==> src/rtl/stopwatch_lap_controller_if.sv <==
// Button/counter/display bundle for the stopwatch lap controller.
// slave: controller side (pulses and time in, strobes and display out).
interface stopwatch_lap_controller_if #(
   parameter int TIME_W = 24,
   parameter int DEPTH  = 4
);
   localparam int IW = $clog2(DEPTH);

   logic              ss_pulse;
   logic              lap_pulse;
   logic              aux_pulse;
   logic [TIME_W-1:0] time_in;
   logic              count_en;
   logic              count_clr;
   logic [TIME_W-1:0] disp_time;
   logic [IW-1:0]     lap_idx;
   logic [IW:0]       lap_cnt;
   logic              lap_ovf;
   logic [2:0]        state;

   modport master (
      output ss_pulse, lap_pulse, aux_pulse, time_in,
      input  count_en, count_clr, disp_time,
      input  lap_idx, lap_cnt, lap_ovf, state
   );

   modport slave (
      input  ss_pulse, lap_pulse, aux_pulse, time_in,
      output count_en, count_clr, disp_time,
      output lap_idx, lap_cnt, lap_ovf, state
   );
endinterface

==> src/rtl/stopwatch_lap_controller.sv <==
// Stopwatch sequencer: run/stop/lap/recall FSM, count prescaler, lap memory.
// Ports: mclk, reset (sync, high), bus (slave): pulses, time_in -> strobes, display.
module stopwatch_lap_controller #(
   parameter int TIME_W = 24,
   parameter int DIV    = 500000,
   parameter int DEPTH  = 4
) (
   input  logic mclk,
   input  logic reset,
   stopwatch_lap_controller_if.slave bus
);
   localparam int IW = $clog2(DEPTH);
   localparam int PW = $clog2(DIV);

   localparam logic [2:0] IDLE   = 3'd0;
   localparam logic [2:0] RUN    = 3'd1;
   localparam logic [2:0] STOP   = 3'd2;
   localparam logic [2:0] LAP    = 3'd3;
   localparam logic [2:0] RECALL = 3'd4;

   logic [2:0]        st_q, st_n;
   logic [PW-1:0]     pre_q, pre_n;
   logic [IW:0]       cnt_q, cnt_n;
   logic [IW-1:0]     ridx_q, ridx_n;
   logic              ovf_q, ovf_n;
   logic [TIME_W-1:0] frz_q, frz_n;
   logic [TIME_W-1:0] disp_q, disp_n;
   logic              en_q, en_n;
   logic              clr_q, clr_n;
   logic              wr;
   logic [IW-1:0]     last_idx;

   logic [TIME_W-1:0] mem [DEPTH];

   // Priority ss > lap > aux; losers are dropped.
   logic ss, lp, ax;
   assign ss = bus.ss_pulse;
   assign lp = bus.lap_pulse & ~ss;
   assign ax = bus.aux_pulse & ~ss & ~bus.lap_pulse;

   always_comb begin
      st_n   = st_q;
      cnt_n  = cnt_q;
      ovf_n  = ovf_q;
      ridx_n = ridx_q;
      frz_n  = frz_q;
      wr     = 1'b0;
      clr_n  = 1'b0;
      unique case (st_q)
         IDLE: begin
            if (ss) st_n = RUN;
         end
         RUN, LAP: begin
            if (ss) begin
               st_n = STOP;
            end else if (lp) begin
               st_n  = LAP;
               frz_n = bus.time_in;
               if (cnt_q < (IW+1)'(DEPTH)) begin
                  wr    = 1'b1;
                  cnt_n = cnt_q + (IW+1)'(1);
               end else begin
                  ovf_n = 1'b1;
               end
            end else if (ax && st_q == LAP) begin
               st_n = RUN;
            end
         end
         STOP: begin
            if (ss) begin
               st_n = RUN;
            end else if (lp) begin
               st_n  = IDLE;
               clr_n = 1'b1;
               cnt_n = '0;
               ovf_n = 1'b0;
            end else if (ax && cnt_q != '0) begin
               st_n   = RECALL;
               ridx_n = '0;
            end
         end
         RECALL: begin
            if (ss) begin
               st_n = STOP;
            end else if (ax) begin
               if ({1'b0, ridx_q} == cnt_q - (IW+1)'(1))
                  ridx_n = '0;
               else
                  ridx_n = ridx_q + IW'(1);
            end
         end
         default: st_n = IDLE;
      endcase
   end

   // Prescaler advances on every RUN/LAP edge, so count_en marks
   // the cycle in which it sits at DIV-1 and is about to wrap.
   always_comb begin
      pre_n = pre_q;
      if (st_n == IDLE)
         pre_n = '0;
      else if (st_q == RUN || st_q == LAP)
         pre_n = (pre_q == PW'(DIV-1)) ? '0 : pre_q + PW'(1);
   end

   assign en_n = (st_n == RUN || st_n == LAP)
              && (pre_n == PW'(DIV-1));

   // Display source follows the state being entered so disp_time
   // lines up with state and lap_idx.
   always_comb begin
      disp_n = bus.time_in;
      if (st_n == LAP)
         disp_n = frz_n;
      else if (st_n == RECALL)
         disp_n = mem[ridx_n];
   end

   always_ff @(posedge mclk) begin
      if (reset) begin
         st_q   <= IDLE;
         pre_q  <= '0;
         cnt_q  <= '0;
         ridx_q <= '0;
         ovf_q  <= 1'b0;
         frz_q  <= '0;
         disp_q <= '0;
         en_q   <= 1'b0;
         clr_q  <= 1'b0;
      end else begin
         st_q   <= st_n;
         pre_q  <= pre_n;
         cnt_q  <= cnt_n;
         ridx_q <= ridx_n;
         ovf_q  <= ovf_n;
         frz_q  <= frz_n;
         disp_q <= disp_n;
         en_q   <= en_n;
         clr_q  <= clr_n;
      end
   end

   always_ff @(posedge mclk) begin
      if (!reset && wr)
         mem[cnt_q[IW-1:0]] <= bus.time_in;
   end

   // cnt==DEPTH truncates to 0, so minus one lands on DEPTH-1.
   assign last_idx = (cnt_q == '0) ? '0 : cnt_q[IW-1:0] - IW'(1);

   assign bus.state     = st_q;
   assign bus.count_en  = en_q;
   assign bus.count_clr = clr_q;
   assign bus.disp_time = disp_q;
   assign bus.lap_cnt   = cnt_q;
   assign bus.lap_ovf   = ovf_q;
   assign bus.lap_idx   = (st_q == RECALL) ? ridx_q : last_idx;
endmodule

==> src/flat_wrapper.sv <==
// flat-port wrapper written by rule: the top's interface ports become plain ports
module stopwatch_lap_controller_flat 
#(
   parameter int TIME_W = 24,
   parameter int DIV    = 500000,
   parameter int DEPTH  = 4
)
  (mclk, reset, bus_ss_pulse, bus_lap_pulse, bus_aux_pulse, bus_time_in, bus_count_en, bus_count_clr, bus_disp_time, bus_lap_idx, bus_lap_cnt, bus_lap_ovf, bus_state);
  stopwatch_lap_controller_if #(.TIME_W(TIME_W), .DEPTH(DEPTH)) bus_i ();
  input  logic mclk;
  input  logic reset;
  input wire logic [$bits(bus_i.ss_pulse)-1:0] bus_ss_pulse;
  input wire logic [$bits(bus_i.lap_pulse)-1:0] bus_lap_pulse;
  input wire logic [$bits(bus_i.aux_pulse)-1:0] bus_aux_pulse;
  input wire logic [$bits(bus_i.time_in)-1:0] bus_time_in;
  output wire logic [$bits(bus_i.count_en)-1:0] bus_count_en;
  output wire logic [$bits(bus_i.count_clr)-1:0] bus_count_clr;
  output wire logic [$bits(bus_i.disp_time)-1:0] bus_disp_time;
  output wire logic [$bits(bus_i.lap_idx)-1:0] bus_lap_idx;
  output wire logic [$bits(bus_i.lap_cnt)-1:0] bus_lap_cnt;
  output wire logic [$bits(bus_i.lap_ovf)-1:0] bus_lap_ovf;
  output wire logic [$bits(bus_i.state)-1:0] bus_state;
  assign bus_i.ss_pulse = bus_ss_pulse;
  assign bus_i.lap_pulse = bus_lap_pulse;
  assign bus_i.aux_pulse = bus_aux_pulse;
  assign bus_i.time_in = bus_time_in;
  assign bus_count_en = bus_i.count_en;
  assign bus_count_clr = bus_i.count_clr;
  assign bus_disp_time = bus_i.disp_time;
  assign bus_lap_idx = bus_i.lap_idx;
  assign bus_lap_cnt = bus_i.lap_cnt;
  assign bus_lap_ovf = bus_i.lap_ovf;
  assign bus_state = bus_i.state;
  stopwatch_lap_controller #(.TIME_W(TIME_W), .DIV(DIV), .DEPTH(DEPTH)) u_core (.mclk(mclk), .reset(reset), .bus(bus_i));
endmodule
==> config.mk <==
export PLATFORM = asap7
export DESIGN_NAME = stopwatch_lap_controller_flat
export DESIGN_NICKNAME = d
export VERILOG_FILES = /design/src/rtl/stopwatch_lap_controller_if.sv /design/src/rtl/stopwatch_lap_controller.sv /design/src/flat_wrapper.sv
export SDC_FILE = /design/constraint.sdc
export NUM_CORES = 1
export LEC_CHECK = 0
export BUFFER_PORTS_ARGS = -buffer_cell BUFx2_ASAP7_75t_R
export CORE_MARGIN = 1.2
export CORE_UTILIZATION = 50
export CORNER = TC
export DETAILED_ROUTE_END_ITERATION = 16
export HOLD_SLACK_MARGIN = 10.0
export PLACE_DENSITY = 0.81
export SLEW_MARGIN = 20
export SYNTH_ARGS = -nofsm -noshare
export SYNTH_HDL_FRONTEND = slang
export SYNTH_SLANG_ARGS = --single-unit
==> constraint.sdc <==
# times in ps, capacitances in fF
create_clock -name mclk -period 440 [get_ports mclk]
set_clock_uncertainty 5 [all_clocks]
set_input_delay 22 -clock mclk [delete_from_list [all_inputs] [get_ports mclk]]
set_output_delay 22 -clock mclk [all_outputs]
set_load 1 [all_outputs]
==> flow_metrics.tcl, run 1 <==
set metrics [dict create \
    crit_fanout 48 \
    worst_pin_slew_ps 164.5 \
    die_h_um 18.11 \
    syn_inst 942 \
    drive_gt1_frac 0.3487 \
    holdWs_ps 11.94 \
    start_util 0.5123 \
    relSlewSlack 0.4860 \
    grt_pass1_wl_um 3718 \
    layout_min_cycle_time_ps 377.6 \
    pwr-share-clk 0.376 \
    worst-path-stages 6 \
    die_x_um 18.11 \
    layout_worst_path_cycle_share 0.8582 \
    drt_wl_total_um 2297 \
    place_area_um2 127.0 \
    intPower_uw 860.2 \
    tns_ps 0 \
    ant_nets 0 \
    wire_per_inst_um 1.917 \
    vias_per_cell 7.229 \
    p_seq_frac 0.481 \
    max_stage_delay_ps 84 \
    fp.coreArea_um2 241.0 \
    grt_usage 0.08604 \
    final_cell_mix "DFFHQNx1, BUFx2, AO21x1, NAND2x1, OA21x2" \
    cts_buffers 17 \
    postLayoutCellArea_um2 140.6 \
    io_pins 64 \
    crit_type "reg2reg" \
    yosys.cell_types.count 36 \
    portBuffers 63 \
    area.growth.synth_to_final_pct 13.85 \
    rsz0062_at_grt "false" \
    reg2regPathDepth 6 \
    critPathRequiredTime_ps 507 \
    comb_power_share 0.143 \
    synth.yosys.warnings 1 \
    reg2reg_from "u_core.bus.state[0]$_SDFF_PP0_" \
    dieArea_um2 328.1 \
    setup_violations 0 \
    post-route-drc-count 0 \
    path_clk_slew_ps 17 \
    grt_pass1_vias 7926 \
    cp_top_family "simple AND/OR/NAND/NOR gates" \
    drtIter0Drc 175 \
    num_antenna_cells 0 \
    cts_num_sinks 174 \
    synth_top_area_share 0.4110 \
    p_total_mw 1.147 \
    power_density_nw_per_um2 8162 \
    switching_power_uw 286.9 \
    grt_max_degree 49 \
    p_sw_frac 0.2501 \
    row_count 57 \
    worstPathArrival_ps 444 \
    postCtsResizedCells 0 \
    path_cells "OR4x1 > OR3x1 > OR3x1 > BUFx3 > NAND2x1 > OA21x2" \
    cts_tree "built" \
    endpoint "u_core.mem[1][12]$_DFFE_PP_" \
    endpoint_kind "flop" \
    r2r_end "u_core.mem[1][12]$_DFFE_PP_" \
    slowest_stage "DFFHQNx1" \
    cts_htree_levels 4 \
    synth_area_leaders "DFFHQNx1, AO21x1, OA21x2" \
    clock_tree.root_cell "BUFx4" \
    max_freq_mhz 2648 \
    synth_area_um2 123.5 \
    finish.net_count 1100 \
    dp.cells 1059 \
    syn_nets 971 \
    overflow 0 \
    peakVddDrop_uv 2580 \
    cp_common_cell "OR3x1" \
    layout_commonest_cell "DFFHQNx1" \
    gp_congestion 0.5318 \
    yosysSeqAreaShare 0.4110 \
    utilization 0.5832 \
    vias 8660 \
    synth-seq-cells 174 \
    drv_slew 0 \
    clockBufferDepth 2 \
    leakagePower_nw 127.6 \
    r2r_slack_ps 62 \
    cap_viol_max_count 0 \
    status "finished, final reports clean" \
    critPathBufInv 1 \
    syn_area_per_cell_um2 0.1311 \
    dp_slack_ps 76.11 \
    layout_setup_ws_ps 62.38 \
    dp_hpwl_um 1376 \
    clk_latency_ps 87 \
    final_cells 1198 \
    min_path_type "in2reg" \
    setup.worst_path.start "u_core.bus.state[0]$_SDFF_PP0_" \
    yosysTopAreaCell "DFFHQNx1" \
    hold_viol 0 \
    drt_first_pass_iters 4 \
    start_kind "flop" \
]
[power by group through the flow]
stage / clock network [mW] / logic, mW / registers [mW]
5_1_grt: 0.446 / 0.173 / 0.554
3_5_place_dp: 0 / 0.141 / 0.568
3_3_place_gp: 0 / 0.140 / 0.568
6_report: 0.431 / 0.164 / 0.552
2_1_floorplan: 0 / 0.120 / 0.565
4_1_cts: 0.433 / 0.163 / 0.552
[worst min path at each step]
stage | from | end | cells past startpoint
after floorplan | bus_time_in[11] | u_core.mem[0][11]$_DFFE_PP_ | 1
after global placement | bus_time_in[17] | u_core.mem[0][17]$_DFFE_PP_ | 2
after detailed placement | bus_time_in[22] | u_core.mem[3][22]$_DFFE_PP_ | 2
after CTS | bus_time_in[6] | u_core.mem[0][6]$_DFFE_PP_ | 5
after global routing | bus_time_in[4] | u_core.mem[0][4]$_DFFE_PP_ | 5
final | bus_time_in[6] | u_core.mem[0][6]$_DFFE_PP_ | 5
[cells in the mapped netlist, drive strengths merged]
cell and number:
AND2 22, AND3 47, AND4 12, AND5 4, AO21 99, AO211 1, AO22 2, AO221 1
AO31 1, AOI21 14, AOI211 26, BUF 80, DFFHQN 174, INV 74, NAND2 85, NAND3 1
NOR2 72, NOR3 2, OA21 73, OA211 16, OA31 14, OAI21 28, OR2 13, OR3 51
OR4 15, OR5 6, XNOR2 5, XOR2 4
[repair_timing]
action	4_1_cts	5_1_grt
hold endpoints to repair	152	6
hold buffers	103	4
setup buffers	0	0
[sequential cells by signal (all words and copies together) (netlist names)]
register / count
u_core.bus.count_clr: 1
u_core.bus.count_en: 1
u_core.bus.disp_time: 24
u_core.bus.lap_cnt: 3
u_core.bus.lap_ovf: 1
u_core.bus.state: 3
u_core.frz_q: 24
u_core.mem: 96
u_core.pre_q: 19
u_core.ridx_q: 2
[metal layers]
metal / global-route usage / wire [µm] / up-vias / part of all wire
M7: 0 / 0 / - / 0
M2: 0.2040 / 911 / 4678 / 0.40
M4: 0.02354 / 227 / 51 / 0.099
M6: 0 / 0 / 0 / 0
M1: - / - / 3463 / -
M3: 0.1731 / 1119 / 468 / 0.49
M5: 0.01815 / 39 / 0 / 0.017
[kinds of logic after synthesis]
logic type / synth area share
compound gates: 0.2540
xor+xnor: 0.01169
buf+inv: 0.07983
flops: 0.4110
simple gates: 0.2435
[tightest hold or removal path: stages]
cell	delay [ps]
BUFx2	15
BUFx2	17
BUFx2	17
BUFx2	23
AO21x1	23
[final cells by class]
type,instances,area (µm²)
Clock buffer,21,4.651
Sequential cell,174,50.74
Tap cell,114,3.324
Clock inverter,11,1.123
Multi-Input combinational cell,614,62.87
Timing Repair Buffer,190,14.55
Inverter,74,3.310
Fill cell,1164,100.4
No activity file was read; power rests on OpenSTA's default activity.
==> run 2: changes to the inputs <==
--- a/config.mk
+++ b/config.mk
@@ -7,11 +7,11 @@
 export LEC_CHECK = 0
 export BUFFER_PORTS_ARGS = -buffer_cell BUFx2_ASAP7_75t_R
 export CORE_MARGIN = 1.2
-export CORE_UTILIZATION = 50
+export CORE_UTILIZATION = 40
 export CORNER = TC
 export DETAILED_ROUTE_END_ITERATION = 16
 export HOLD_SLACK_MARGIN = 10.0
-export PLACE_DENSITY = 0.81
+export PLACE_DENSITY = 0.7
 export SLEW_MARGIN = 20
 export SYNTH_ARGS = -nofsm -noshare
 export SYNTH_HDL_FRONTEND = slang
==> run 2 against run 1 <==
Against the previous run: maximum frequency decreased by 0.96%; combinational power about the same; die area increased by 22%; hold slack got worse by 0.50 ps; highest routed layer unchanged; sequential power about the same; sequential cell count unchanged; worst setup slack got worse by 3.7 ps; largest cell class unchanged; sequential share of layout area decreased by 0.067 points.
==> flow_metrics.tcl, run 2 (synthesis gave the netlist of run 1 again) <==
set metrics [dict create \
    crit_type "reg2reg" \
    worst_pin_slew_ps 147.7 \
    postCtsResizedCells 0 \
    final_cell_mix "DFFHQNx1, BUFx2, AO21x1, NAND2x1, OA21x2" \
    num_antenna_cells 0 \
    wire_per_inst_um 1.953 \
    cts_tree "built" \
    peakVddDrop_uv 3130 \
    cap_viol_max_count 0 \
    endpoint_kind "flop" \
    dp_slack_ps 66.69 \
    rsz0062_at_grt "false" \
    die_x_um 19.97 \
    die_h_um 19.97 \
    crit_fanout 27 \
    overflow 0 \
    clk_latency_ps 85 \
    layout_min_cycle_time_ps 381.3 \
    grt_max_degree 49 \
    layout_commonest_cell "DFFHQNx1" \
    cts_buffers 17 \
    setup_violations 0 \
    area.growth.synth_to_final_pct 14.06 \
    grt_pass1_vias 7751 \
    grt_usage 0.07152 \
    hold_viol 0 \
    min_path_type "in2reg" \
    critPathRequiredTime_ps 514 \
    clock_tree.root_cell "BUFx4" \
    fp.coreArea_um2 302.3 \
    status "finished, final reports clean" \
    tns_ps 0 \
    drtIter0Drc 194 \
    clockBufferDepth 2 \
    vias 8487 \
    relSlewSlack 0.5383 \
    drv_slew 0 \
    r2r_slack_ps 59 \
    power_density_nw_per_um2 7883 \
    fillers 1454 \
    start_kind "flop" \
    drt_wl_total_um 2352 \
    leakagePower_nw 125.7 \
    io_pins 64 \
    max_freq_mhz 2623 \
    cts_num_sinks 174 \
    start_util 0.4084 \
    dp_hpwl_um 1418 \
    worstPathArrival_ps 455 \
    post-route-drc-count 0 \
    vias_per_cell 7.049 \
    cts_htree_levels 4 \
    utilization 0.4658 \
    row_count 64 \
    gp_congestion 0.5245 \
    path_clk_slew_ps 19 \
    largest_reg_flops 96 \
    layout_setup_ws_ps 58.72 \
    drt_first_pass_iters 3 \
    ant_nets 0 \
    dieArea_um2 398.7 \
    finish.net_count 1092 \
    portBuffers 63 \
    drive_gt1_frac 0.3439 \
    layout_worst_path_cycle_share 0.8665 \
    grt_pass1_wl_um 3823 \
]
-- run 2: cell count changes in the layout (fill, tap and decap cells not counted) --
cell	before	now
INVx8	0	1
CKINVDCx5p33	0	2
INVx5	5	3
INVx3	3	1
BUFx24	2	0
CKINVDCx6p67	0	3
BUFx3	13	10
BUFx2	170	166
BUFx4f	0	1
BUFx10	18	17
INVx6	4	3
-- run 2: final cells by class --
class	count	area [µm²]	area share
inverters	74	3.310	0.02350
clock buffers	20	3.762	0.02671
multi-input cells	614	62.87	0.4464
flip-flops and latches	174	50.74	0.3603
repair buffers	182	13.92	0.09887
well taps	128	3.732	0.02650
clock inverters	12	2.493	0.01770
-- run 2: stage by stage --
stage / instance area (µm²) / power (mW) / instances / hold slack [ps]
after floorplan: 123.5 / 0.6843 / 942 / 25.20
after global placement: 127.1 / 0.7085 / 1070 / 51.41
after detailed placement: 127.1 / 0.7093 / 1070 / 51.14
after CTS: 140.8 / 1.115 / 1204 / 10.92
after global routing: 140.8 / 1.138 / 1204 / 10.15
final: 140.8 / 1.110 / 1204 / 11.44
-- run 2: repair_timing --
item	CTS	global route
endpoints found under the hold margin	152	0
setup buffers	0	0
hold buffers	102	0
-- run 2: layer usage --
metal	track usage	routed length, µm	vias to the layer above
M5	0.01318	39	0
M4	0.01861	180	44
M3	0.1374	1106	383
M2	0.1779	1026	4613
M6	0	0	0
M1	-	-	3447
M7	0	0	-
-- run 2: critical path: stages, from the launching register on --
cell and delay, ps:
DFFHQNx1 87, NAND2x1 29, OR4x1 52, OR3x1 42, NAND2x2 69, AOI211x1 48
OA31x2 33
-- run 2: where the power goes --
part | internal, mW | switching (mW)
sequential | 0.526 | 0.0258
clock | 0.195 | 0.202
combinational | 0.0941 | 0.0672
-- run 2: final timing paths --
| path | endpoint | startpoint | cells after the start |
|---|---|---|---|
| max | u_core.bus.disp_time[7]$_SDFF_PP0_ | u_core.bus.state[0]$_SDFF_PP0_ | 6 |
| max reg2reg | u_core.bus.disp_time[7]$_SDFF_PP0_ | u_core.bus.state[0]$_SDFF_PP0_ | 6 |
| min reg2reg | u_core.mem[2][7]$_DFFE_PP_ | u_core.mem[2][7]$_DFFE_PP_ | 2 |
| min | u_core.mem[3][4]$_DFFE_PP_ | bus_time_in[4] | 5 |
